### config.mk
export PLATFORM = asap7
export DESIGN_NAME = reg_seq_ctrl
export DESIGN_NICKNAME = d
export VERILOG_FILES = /design/src/rtl/reg_seq_ctrl.sv
export SDC_FILE = /design/constraint.sdc
export NUM_CORES = 1
export LEC_CHECK = 0
export BUFFER_PORTS_ARGS = -buffer_cell BUFx2_ASAP7_75t_R
export CAP_MARGIN = 30
export CORE_MARGIN = 1.2
export CORE_UTILIZATION = 45
export CORNER = TC
export DETAILED_ROUTE_END_ITERATION = 10
export PLACE_DENSITY_LB_ADDON = 0.2
export RECOVER_POWER = 25
export SLEW_MARGIN = 20
export SYNTH_ARGS = -nofsm -noshare
export SYNTH_HDL_FRONTEND = slang
export SYNTH_SLANG_ARGS = --single-unit
### constraint.sdc
# times in ps, capacitances in fF
create_clock -name clk -period 270 [get_ports clk]
set_input_delay 40.5 -clock clk [delete_from_list [all_inputs] [get_ports clk]]
set_output_delay 40.5 -clock clk [all_outputs]
set_load 5 [all_outputs]
### src/rtl/reg_seq_ctrl.sv
// Register-bank sequencer: runs LOAD_IMM / MOVE / SWAP requests as read/write cycle sequences.
// Optional macro REG_SEQ_SWAP_EN builds SWAP support (temp register B, RD_DST/WR_SRC states).
module reg_seq_ctrl (
    input  logic        clk,
    input  logic        reset,
    input  logic        req_valid,
    output logic        req_ready,
    input  logic [1:0]  req_op,
    input  logic        req_size,
    input  logic [2:0]  req_dst,
    input  logic [2:0]  req_src,
    input  logic [15:0] req_imm,
    output logic        done,
    output logic        err,
    output logic [2:0]  select_reg,
    output logic        size,
    output logic        select_high_low,
    output logic        select_data_h_reg,
    output logic        read_write,
    output logic [15:0] wr_data,
    input  logic [15:0] rd_data
);

    localparam logic [1:0] OP_LOAD = 2'b00;
    localparam logic [1:0] OP_MOVE = 2'b01;
`ifdef REG_SEQ_SWAP_EN
    localparam logic [1:0] OP_SWAP = 2'b10;
`endif

    typedef enum logic [2:0] {
        ST_IDLE   = 3'd0,
        ST_RD_SRC = 3'd1,
`ifdef REG_SEQ_SWAP_EN
        ST_RD_DST = 3'd2,
        ST_WR_SRC = 3'd4,
`endif
        ST_WR_DST = 3'd3,
        ST_DONE   = 3'd5,
        ST_ERR    = 3'd6
    } state_t;

    state_t      state_r;
    state_t      state_s;
    logic        accept_s;
    logic [1:0]  op_r;
    logic        size_r;
    logic [2:0]  dst_r;
    logic [2:0]  src_r;
    logic [15:0] imm_r;
    logic [15:0] a_r;
`ifdef REG_SEQ_SWAP_EN
    logic [15:0] b_r;
`endif

    logic        rw_s;
    logic [2:0]  sel_s;
    logic        size_s;
    logic        hl_s;
    logic [15:0] wr_data_s;

    // 16-bit codes address a whole register; 8-bit codes pick a byte half of regs 0-3
    function automatic logic [3:0] decode_code(input logic sz, input logic [2:0] code);
        logic [3:0] res;
        if (sz) begin
            res = {code, 1'b0};
        end else begin
            res = {1'b0, code[1:0], code[2]};
        end
        return res;
    endfunction

    function automatic logic [15:0] fit_width(input logic sz, input logic [15:0] data);
        logic [15:0] res;
        if (sz) begin
            res = data;
        end else begin
            res = {8'h00, data[7:0]};
        end
        return res;
    endfunction

    // Next-state selection and request acceptance
    always_comb begin
        state_s  = state_r;
        accept_s = 1'b0;
        case (state_r)
            ST_IDLE: begin
                if (req_valid) begin
                    accept_s = 1'b1;
                    case (req_op)
                        OP_LOAD: state_s = ST_WR_DST;
                        OP_MOVE: state_s = ST_RD_SRC;
`ifdef REG_SEQ_SWAP_EN
                        OP_SWAP: state_s = ST_RD_SRC;
`endif
                        default: state_s = ST_ERR;
                    endcase
                end else begin
                    state_s = ST_IDLE;
                end
            end
            ST_RD_SRC: begin
`ifdef REG_SEQ_SWAP_EN
                if (op_r == OP_SWAP) begin
                    state_s = ST_RD_DST;
                end else begin
                    state_s = ST_WR_DST;
                end
`else
                state_s = ST_WR_DST;
`endif
            end
`ifdef REG_SEQ_SWAP_EN
            ST_RD_DST: state_s = ST_WR_DST;
            ST_WR_SRC: state_s = ST_DONE;
`endif
            ST_WR_DST: begin
`ifdef REG_SEQ_SWAP_EN
                if (op_r == OP_SWAP) begin
                    state_s = ST_WR_SRC;
                end else begin
                    state_s = ST_DONE;
                end
`else
                state_s = ST_DONE;
`endif
            end
            ST_DONE: state_s = ST_IDLE;
            ST_ERR:  state_s = ST_IDLE;
            default: state_s = ST_IDLE;
        endcase
    end

    // Bank control decode; idle values apply outside the read and write states
    always_comb begin
        rw_s      = 1'b0;
        sel_s     = 3'd0;
        size_s    = 1'b1;
        hl_s      = 1'b0;
        wr_data_s = 16'h0000;
        case (state_r)
            ST_RD_SRC: begin
                {sel_s, hl_s} = decode_code(size_r, src_r);
                size_s        = size_r;
            end
`ifdef REG_SEQ_SWAP_EN
            ST_RD_DST: begin
                {sel_s, hl_s} = decode_code(size_r, dst_r);
                size_s        = size_r;
            end
            ST_WR_SRC: begin
                {sel_s, hl_s} = decode_code(size_r, src_r);
                size_s        = size_r;
                rw_s          = 1'b1;
                wr_data_s     = b_r;
            end
`endif
            ST_WR_DST: begin
                {sel_s, hl_s} = decode_code(size_r, dst_r);
                size_s        = size_r;
                rw_s          = 1'b1;
                if (op_r == OP_LOAD) begin
                    wr_data_s = fit_width(size_r, imm_r);
                end else begin
                    wr_data_s = a_r;
                end
            end
            default: begin
                rw_s = 1'b0;
            end
        endcase
    end

    // State, latched request and temp registers
    always_ff @(posedge clk) begin
        if (reset) begin
            state_r <= ST_IDLE;
            op_r    <= 2'b00;
            size_r  <= 1'b0;
            dst_r   <= 3'd0;
            src_r   <= 3'd0;
            imm_r   <= 16'h0000;
            a_r     <= 16'h0000;
`ifdef REG_SEQ_SWAP_EN
            b_r     <= 16'h0000;
`endif
        end else begin
            state_r <= state_s;
            if (accept_s) begin
                op_r   <= req_op;
                size_r <= req_size;
                dst_r  <= req_dst;
                src_r  <= req_src;
                imm_r  <= req_imm;
            end
            if (state_r == ST_RD_SRC) begin
                a_r <= fit_width(size_r, rd_data);
            end
`ifdef REG_SEQ_SWAP_EN
            if (state_r == ST_RD_DST) begin
                b_r <= fit_width(size_r, rd_data);
            end
`endif
        end
    end

    // Write strobe is gated by reset so a sequence cut mid-way never writes
    assign read_write        = rw_s & ~reset;
    assign select_reg        = sel_s;
    assign size              = size_s;
    assign select_high_low   = hl_s;
    assign wr_data           = wr_data_s;
    assign select_data_h_reg = 1'b0;
    assign req_ready         = (state_r == ST_IDLE);
    assign done              = (state_r == ST_DONE);
    assign err               = (state_r == ST_ERR);

endmodule

==> qor.csv, run 1 <==
stage;metric;value;unit
power_and_ir_drop;Switching Share;0.287;
critical_path;start point of the critical path;state_r[2]$_SDFF_PP0_;
critical_path;crit-path max FO;5;
synth;post-synth net total;318;
critical_path;CP endpoint kind;output pin;
timing;worst slew pin tran;86.1;ps
synth;top cells by area, synth;DFFHQNx1 (37%), OA211x2 (11%), OR2x2 (5.7%);
critical_path;CP required;230;ps
power_and_ir_drop;VDD IR max;2.84;mV
timing;# setup viols final;22;
die;Core ar.;75.6;µm²
power_and_ir_drop;pwr dens;12200;nW/µm²
timing;crit path time final;289;ps
placed_design;final estimated routing congestion in global placement;0.541;
timing;hold slack;7.93;ps
detailed_routing;Initial DRC Count;73;
power_and_ir_drop;Flop pwr share;0.445;
timing;RSZ-0062 raised after global routing;true;
timing;endpoints failing hold;0;
die;starting density of the core;0.465;
timing;Final Cycle Share;1.07;
global_route;largest net degree at the start of global routing;27;
detailed_routing;post-detailed-route count of antenna-violating nets;0;
critical_path;reg2reg start;state_r[0]$_SDFF_PP0_;
global_route;GRT Total Usage;0.0737;
placed_design;dpl hpwl;568;µm
timing;Rel. slew slack;0.731;
clock_network;Root Driver;BUFx2;
clock_network;worst skew pair latency;54;ps
critical_path;Critical Path AT;249;ps
clock_network;CTS tree;done;
global_route;first-pass GRT wire length;1180;µm
placed_design;PortBufs;68;
synth;Ys Warns;1;
power_and_ir_drop;sw power;152;µW
status;failing checks;setup timing;
synth;Synth Cell Area;35.1;µm²
timing;final worst setup slack;-19.5;ps
timing;clock skew;4.54;ps
cells_and_area;Final Non-Filler Cells;414;
cells_and_area;Layout area overhead;24.3;%
clock_network;Reg clk slew, reported paths;40;ps
power_and_ir_drop;Comb power frac;0.304;
die;row cnt;32;
detailed_routing;residual DRC count;0;
synth;cells after synthesis;274;
die;full die area;126;µm²
power_and_ir_drop;internal power;379;µW
hold_path;startpoint of the worst hold path;reset;
clock_network;CTS H-Tree Depth;2;
cells_and_area;# nets final;394;
synth;syn avg cell area;0.128;µm²
critical_path;crit start category;flip-flop;
critical_path;delay of the slowest critical-path stage;64;ps
critical_path;crit-path cells;INVx2 > OR3x2 > BUFx10 > AOI211x1 > BUFx3;
placed_design;Inst Count DP;394;
detailed_routing;vias;2641;
global_route;vias in the first global route;2558;
synth;Cell variety after synth;27;
detailed_routing;Avg Vias per Cell;6.38;
timing;Slew Limit Fails;0;
global_route;GR Overflow Total;0;
detailed_routing;drt wl/cell;1.83;µm
synth;top cell type's share of synthesized area;0.365;
clock_network;CTS Buffer Depth;2;
clock_network;Clock Sinks;44;
detailed_routing;Pre-antenna DRT Iters;4;
synth;Synth Register Bits;44;
timing;Setup TNS Final;-325;ps
detailed_routing;final wirelength;756;µm
cells_and_area;fin util;0.578;
power_and_ir_drop;Clock Power Share;0.251;
hold_path;Tightest Hold Check Type;primary input to flip-flop;
die;chip height;11.2;µm
critical_path;Buf/Inv on CP;3;
critical_path;kind of critical path;flip-flop to output pin;
timing;max frequency;3450;MHz
run;Max-Cap Viols;0;
clock_network;Num CTS Buffers;5;
die;die width;11.2;µm
die;Top Ports;70;
power_and_ir_drop;Leak;0.0421;µW
status;status;finished, violations left;
cells_and_area;share of cells above drive strength 1;0.537;
critical_path;Crit-path slowest cell;DFFHQNx1;
synth;Yosys top cell by area;DFFHQNx1;
critical_path;top cell family by delay on the critical path;buffers and inverters;
synth;sequential cell area fraction in the yosys report;0.365;
cells_and_area;ant diodes;0;
## kinds of logic (layout without fill, tap and decap cells)
group,Yosys count,count (layout),synth area share
and+or+nand+nor,73,73,0.195
AOI/OAI and AO/OA,81,81,0.297
DFF,44,44,0.365
other,1,1,0.00125
buffers and inverters,75,151,0.141
## worst paths after layout
kind | end | slack [ps] | cells after the start
worst max-delay path | wr_data[0] | -19 | 5
worst min-delay path | op_r[1]$_SDFFE_PP0P_ | 8 | 3
worst max register to register | imm_r[7]$_SDFFE_PP0P_ | 1 | 5
worst min register to register | a_r[6]$_SDFFE_PP0P_ | 80 | 2
## power groups by stage
| stage | combinational, µW | clock [µW] | sequential (µW) |
|---|---|---|---|
| after global placement | 147 | 0 | 245 |
| after floorplan | 136 | 0 | 243 |
| after CTS | 156 | 135 | 236 |
| final | 161 | 133 | 236 |
| after detailed placement | 148 | 0 | 246 |
| after global routing | 169 | 140 | 237 |
## metal layers
metal,wire length (µm),track usage
M3,341,0.138
M5,38,0.0273
M2,313,0.168
M4,62,0.0283
M7,0,0
M6,0,0
## state kept, by name, summed over array words and instances (netlist names)
| signal | count |
|---|---|
| a_r | 16 |
| op_r | 2 |
| dst_r | 3 |
| size_r | 1 |
| src_r | 3 |
| state_r | 3 |
| imm_r | 16 |
## area by class of cell
| type | instances | area (µm²) |
|---|---|---|
| Inverter | 47 | 2.10 |
| Multi-Input combinational cell | 154 | 17.4 |
| Sequential cell | 44 | 12.8 |
| Tie cell | 1 | 0.0437 |
| Clock buffer | 7 | 1.01 |
| Timing Repair Buffer | 97 | 8.40 |
| Fill cell | 423 | 31.9 |
| Tap cell | 64 | 1.87 |
## per-stage QoR
step / total power, µW / setup WS, ps / area, µm²
global placement: 393 / 35.6 / 40.6
CTS: 527 / -20.6 / 43.0
finish: 531 / -19.5 / 43.7
detailed placement: 393 / 32.4 / 40.6
global route: 547 / -31.0 / 43.7
floorplan: 378 / 25.6 / 35.1
## worst min-delay path: cells and delay by family
| kind | cells | cell delay, ps |
|---|---|---|
| buffers and inverters | 2 | 33 |
| AOI/OAI and AO/OA | 1 | 10 |
## cells in the final DEF, fill, tap and decap left out, types with 9 or more instances in the layout
cell type and count:
OR2x2 23, OR3x1 10, AOI211x1 9, INVx1 45, OA21x2 12, AND3x1 14
BUFx3 39, BUFx2 53, DFFHQNx1 44, OA211x2 33
## what timing repair did
action / in CTS / in global routing
gates cloned: 2 / 0
endpoints found under the hold margin: 1 / 0
setup buffers: 4 / 7
hold buffers: 1 / 0
gates resized for setup: 35 / 10
pin swaps: 2 / 4
endpoints found under the setup margin: 22 / 25
## synth_stat cells, drive strengths merged
cell type and count:
AND2 3, AND3 14, AND4 1, AND5 8
AO21 8, AO32 1, AOI21 8, AOI211 9
BUF 28, DFFHQN 44, INV 47, NAND2 3
NOR2 1, OA21 12, OA211 33, OA31 8
OAI22 2, OR2 23, OR3 11, OR4 9
TIELO 1
Power figures use the tool's default switching activity.
==> run 2: changes to the inputs <==
Settings changed: ABC_AREA from default to 1.
==> qor.csv, run 2 <==
stage;metric;value;unit
clock_network;Num CTS Buffers;5;
power_and_ir_drop;pwr dens;11200;nW/µm²
clock_network;CTS H-Tree Depth;2;
critical_path;kind of critical path;flip-flop to output pin;
hold_path;Tightest Hold Check Type;primary input to flip-flop;
detailed_routing;Avg Vias per Cell;6.30;
synth;Yosys top cell by area;DFFHQNx1;
detailed_routing;vias;2778;
synth;largest family of logic cells by synthesized area;compound AO/OA/AOI/OAI gates;
global_route;vias in the first global route;2785;
cells_and_area;share of cells above drive strength 1;0.330;
synth;sequential cell area fraction in the yosys report;0.324;
critical_path;CP required;230;ps
power_and_ir_drop;Leak;0.0424;µW
timing;endpoints failing hold;0;
synth;most numerous cell in the Yosys netlist;AOI21x1;
global_route;largest net degree at the start of global routing;27;
global_route;GRT Total Usage;0.0711;
detailed_routing;Pre-antenna DRT Iters;2;
cells_and_area;Largest regs;a_r x16, imm_r x16;
synth;top cells by area, synth;DFFHQNx1 (32%), NAND3x1 (14%), AOI21x1 (13%);
power_and_ir_drop;VDD IR max;2.95;mV
timing;Rel. slew slack;0.670;
cells_and_area;# nets final;417;
critical_path;crit-path cells;NAND2x2 > BUFx10 > AO21x1 > AND3x1 > BUFx3;
synth;ys flop type;DFFHQNx1;
clock_network;Root Driver;BUFx2;
timing;Final Cycle Share;1.06;
timing;RSZ-0062 raised after global routing;true;
timing;# setup viols final;22;
cells_and_area;most frequent cells in the layout;BUFx2 (55), AOI21x1 (45), DFFHQNx1 (43), BUFx3 (40), NAND3x1 (34);
synth;xor/xnor share of the synthesized area;0;
placed_design;PortBufs;68;
synth;top cell type's share of synthesized area;0.324;
clock_network;Reg clk slew, reported paths;38;ps
timing;crit path time final;287;ps
timing;final worst setup slack;-16.9;ps
status;status;finished, violations left;
detailed_routing;post-detailed-route count of antenna-violating nets;0;
die;row cnt;34;
synth;complex-gate fraction of the synthesized area;0.307;
global_route;GR Overflow Total;0;
synth;Synth Cell Area;39.6;µm²
die;starting density of the core;0.464;
clock_network;Clock Sinks;44;
synth;Synth Register Bits;44;
detailed_routing;Initial DRC Count;81;
critical_path;crit-path max FO;8;
synth;area share of fa/ha/maj cells after synthesis;0;
synth;Ys Warns;1;
status;failing checks;setup timing;
detailed_routing;residual DRC count;0;
placed_design;setup slack after placement;29.1;ps
synth;post-synth net total;339;
die;Core ar.;85.3;µm²
critical_path;delay of the slowest critical-path stage;67;ps
die;Top Ports;70;
synth;Cell variety after synth;23;
synth;cells after synthesis;295;
cells_and_area;ant diodes;0;
placed_design;dpl hpwl;573;µm
synth;synth cell count leaders;AOI21x1 (45), DFFHQNx1 (44), NAND3x1 (34), INVx1 (30), OAI21x1 (25);
timing;Slew Limit Fails;0;
timing;clock skew;4.82;ps
critical_path;Critical Path AT;246;ps
critical_path;crit start category;flip-flop;
detailed_routing;final wirelength;786;µm
timing;hold slack;3.73;ps
clock_network;worst skew pair latency;54;ps
die;chip height;11.8;µm
global_route;first-pass GRT wire length;1260;µm
clock_network;CTS tree;done;
critical_path;CP endpoint kind;output pin;
timing;worst slew pin tran;105;ps
placed_design;final estimated routing congestion in global placement;0.519;
die;die width;11.8;µm
synth;Synth async-reset ratio;0;
critical_path;Crit-path slowest cell;DFFHQNx1;
die;full die area;139;µm²
run;Max-Cap Viols;0;
timing;max frequency;3490;MHz
synth;simple-gate share of the synthesized area;0.250;
clock_network;CTS Buffer Depth;2;
cells_and_area;Layout area overhead;21.7;%
cells_and_area;commonest non-fill, non-tap cell in the layout;BUFx2;
detailed_routing;drt wl/cell;1.78;µm
synth;syn avg cell area;0.134;µm²
==> run 2: worst paths after layout <==
kind              cells past startpoint                    from  slack, ps                      to
setup reg to reg                      6   state_r[0]$_SDFF_PP0_          5   dst_r[0]$_SDFFE_PP0P_
hold / removal                        3              rd_data[3]          4     a_r[3]$_SDFFE_PP0P_
setup / recovery                      5    op_r[1]$_SDFFE_PP0P_        -17             wr_data[12]
hold reg to reg                       3  imm_r[10]$_SDFFE_PP0P_         62  imm_r[10]$_SDFFE_PP0P_
==> run 2: report_power, final <==
group | total (µW) | leakage [µW] | switching, µW | internal [µW]
registers | 225 | 0.00984 | 8.78 | 217
clock network | 97.3 | 0.000716 | 59.3 | 38.1
logic | 217 | 0.0318 | 138 | 79.8
total | 540 | 0.0424 | 206 | 334
==> run 2: routing by layer <==
layer | wire length (µm) | GRT usage | vias up
M1 | - | - | 1138
M2 | 292 | 0.151 | 1480
M3 | 388 | 0.147 | 118
M4 | 67 | 0.0265 | 42
M5 | 37 | 0.0210 | 0
M6 | 0 | 0 | 0
M7 | 0 | 0 | -
==> run 2: cells by family after synthesis <==
kind of cell / after synthesis
buf+inv: 61
other cells: 1
compound gates: 106
flops: 44
simple gates: 83
==> run 2: metrics by stage <==
stage                     cell area [µm²]  std cells  utilization  TNS [ps]  power, µW
after global placement               45.0        418        0.527         0        427
final                                48.2        441        0.565      -254        540
after global routing                 48.2        441        0.565      -534        558
after floorplan                      39.6        295            -         0        408
after CTS                            47.6        436        0.559      -289        540
after detailed placement             45.0        418        0.527         0        427
==> run 2: what timing repair did <==
| action | in CTS | in global routing |
|---|---|---|
| pin swaps | 7 | 7 |
| hold buffers | 0 | 2 |
| gates cloned | 2 | 0 |
| setup buffers | 9 | 3 |
| hold endpoints to repair | 0 | 2 |
| gates resized for setup | 47 | 7 |
| setup endpoints to repair | 23 | 23 |
==> run 2: cell type report <==
class                      instances  area (µm²)
inverter                          33        1.63
clock buffer                       7       0.642
fill                             462        37.1
tie                                1      0.0437
multi-input combinational        189        22.4
timing repair buffer              99        8.68
sequential                        44        12.8
tap                               68        1.98
==> run 2: worst max-delay path: cells and delay by family (launching register included) <==
| family | cells | cell delay, ps |
|---|---|---|
| compound gates | 1 | 17 |
| flops | 1 | 67 |
| simple gates | 2 | 52 |
| buf+inv | 2 | 52 |
==> run 3: changes to the inputs <==
Settings changed: CELL_PAD_IN_SITES_DETAIL_PLACEMENT from default to 0, CELL_PAD_IN_SITES_GLOBAL_PLACEMENT from default to 2, CORE_UTILIZATION 45 to 35, SETUP_SLACK_MARGIN from default to 15.0.
==> qor.csv, run 3 (same netlist as run 2, synthesis figures left out) <==
stage;metric;value;unit
cells_and_area;register area;12.8;µm²
timing;hold slack;2.99;ps
global_route;largest net degree at the start of global routing;41;
detailed_routing;Initial DRC Count;27;
cells_and_area;finished layout cell area;49.3;µm²
cells_and_area;area of the multi-input gates;22.4;µm²
critical_path;delay of the slowest critical-path stage;81;ps
cells_and_area;Final Non-Filler Cells;454;
cells_and_area;most frequent cells in the layout;BUFx2 (54), AOI21x1 (45), DFFHQNx1 (43), BUFx3 (40), NAND3x1 (34);
detailed_routing;vias;2751;
critical_path;CP required;230;ps
timing;worst slew pin tran;189;ps
power_and_ir_drop;Leak;0.0443;µW
cells_and_area;# nets final;421;
clock_network;Clock Sinks;44;
global_route;grt M4 use;0.0216;
clock_network;Reg clk slew, reported paths;41;ps
global_route;GR Overflow Total;0;
power_and_ir_drop;VDD IR max;3.16;mV
cells_and_area;Layout area overhead;24.6;%
global_route;GRT Total Usage;0.0612;
clock_network;CTS tree;done;
detailed_routing;final wirelength;843;µm
critical_path;path length in cells of the critical path;5;
die;die width;13.0;µm
status;failing checks;setup timing;
detailed_routing;post-detailed-route count of antenna-violating nets;0;
global_route;GR peak layer;M2;
placed_design;dpl hpwl;629;µm
cells_and_area;Largest regs;a_r x16, imm_r x16;
hold_path;worst hold path depth;3;
timing;endpoints failing hold;0;
die;row cnt;38;
detailed_routing;Pre-antenna DRT Iters;3;
die;Top Ports;70;
critical_path;CP endpoint kind;output pin;
status;status;finished, violations left;
timing;final worst setup slack;-20.3;ps
critical_path;crit-path cells;AND3x4 > BUFx6f > NAND2x2 > AOI21x1 > BUFx3;
power_and_ir_drop;Power, Total;553;µW
global_route;first-pass GRT wire length;1330;µm
power_and_ir_drop;pwr dens;11200;nW/µm²
timing;RSZ-0062 raised after global routing;true;
critical_path;r2r setup slk;-11;ps
critical_path;Buf/Inv on CP;2;
timing;max frequency;3450;MHz
critical_path;crit start category;flip-flop;
hold_path;Tightest Hold Check Type;primary input to flip-flop;
run;Max-Cap Viols;0;
global_route;vias in the first global route;2808;
placed_design;setup slack after placement;25.4;ps
timing;clock skew;4.83;ps
die;starting density of the core;0.365;
detailed_routing;Avg Vias per Cell;6.06;
die;chip height;13.0;µm
clock_network;worst skew pair latency;54;ps
placed_design;Placement Cell Area;45.5;µm²
placed_design;PortBufs;68;
global_route;M3 usage;0.122;
timing;crit path time final;290;ps
clock_network;CTS Buffer Depth;2;
clock_network;Root Driver;BUFx2;
critical_path;R2R cell count;9;
clock_network;Num CTS Buffers;5;
cells_and_area;ant diodes;0;
timing;# setup viols final;42;
placed_design;Inst Count DP;428;
placed_design;final estimated routing congestion in global placement;0.517;
critical_path;kind of critical path;flip-flop to output pin;
global_route;GR Layer Usage M2;0.136;
critical_path;Crit-path slowest cell;DFFHQNx2;
detailed_routing;residual DRC count;0;
detailed_routing;drt wl/cell;1.86;µm
cells_and_area;share of cells above drive strength 1;0.339;
critical_path;Critical Path AT;250;ps
die;full die area;170;µm²
critical_path;crit-path max FO;5;
die;Core ar.;109;µm²
timing;Rel. slew slack;0.409;
timing;Slew Limit Fails;0;
critical_path;top cell family by delay on the critical path;flip-flops;
cells_and_area;commonest non-fill, non-tap cell in the layout;BUFx2;
clock_network;CTS H-Tree Depth;2;
timing;Final Cycle Share;1.08;
cells_and_area;Layout fillers;605;
[run 3: area by class of cell]
type                    count  area share
clock buffers               8      0.0127
well taps                  76      0.0449
inverters                  33      0.0331
flip-flops and latches     44       0.260
multi-input cells         189       0.455
repair buffers            103       0.193
tie cells                   1    0.000887
[run 3: worst register-to-register path: cells and delay by family (launching register included)]
family | cells | stage delay, ps
AO/OA/AOI/OAI | 1 | 14
buffers and inverters | 5 | 152
flip-flops | 1 | 61
AND/OR/NAND/NOR | 3 | 38
[run 3: final timing paths]
check / startpoint / to
worst max-delay path: state_r[2]$_SDFF_PP0_ / select_high_low
worst min-delay path: rd_data[6] / a_r[6]$_SDFFE_PP0P_
worst max register to register: state_r[1]$_SDFF_PP0_ / imm_r[4]$_SDFFE_PP0P_
worst min register to register: imm_r[13]$_SDFFE_PP0P_ / imm_r[13]$_SDFFE_PP0P_
[run 3: power by group]
group          leakage (µW)  total (µW)  switching (µW)  internal [µW]
registers           0.00984         225            8.74            217
clock network      0.000614        94.0            61.1           32.9
logic                0.0338         234             141           93.0
[run 3: through the flow]
step / utilization / TNS (ps)
detailed placement: 0.419 / 0
global placement: 0.419 / 0
finish: 0.454 / -449
CTS: 0.444 / -370
global route: 0.454 / -921
floorplan: - / 0
[run 3: timing repair]
| item | 4_1_cts | 5_1_grt |
|---|---|---|
| cloned | 2 | 1 |
| pin swaps | 13 | 6 |
| setup endpoints to repair | 25 | 51 |
| setup buffers | 9 | 4 |
| hold buffers | 0 | 2 |
| endpoints found under the hold margin | 0 | 2 |
| gates resized for setup | 51 | 10 |
[run 3: per-layer routing]
layer,vias up,share of wire,wire (µm)
M1,1147,-,-
M2,1439,0.40,333
M3,124,0.48,405
M4,41,0.084,71
M5,0,0.039,33
M6,0,0,0
M7,-,0,0
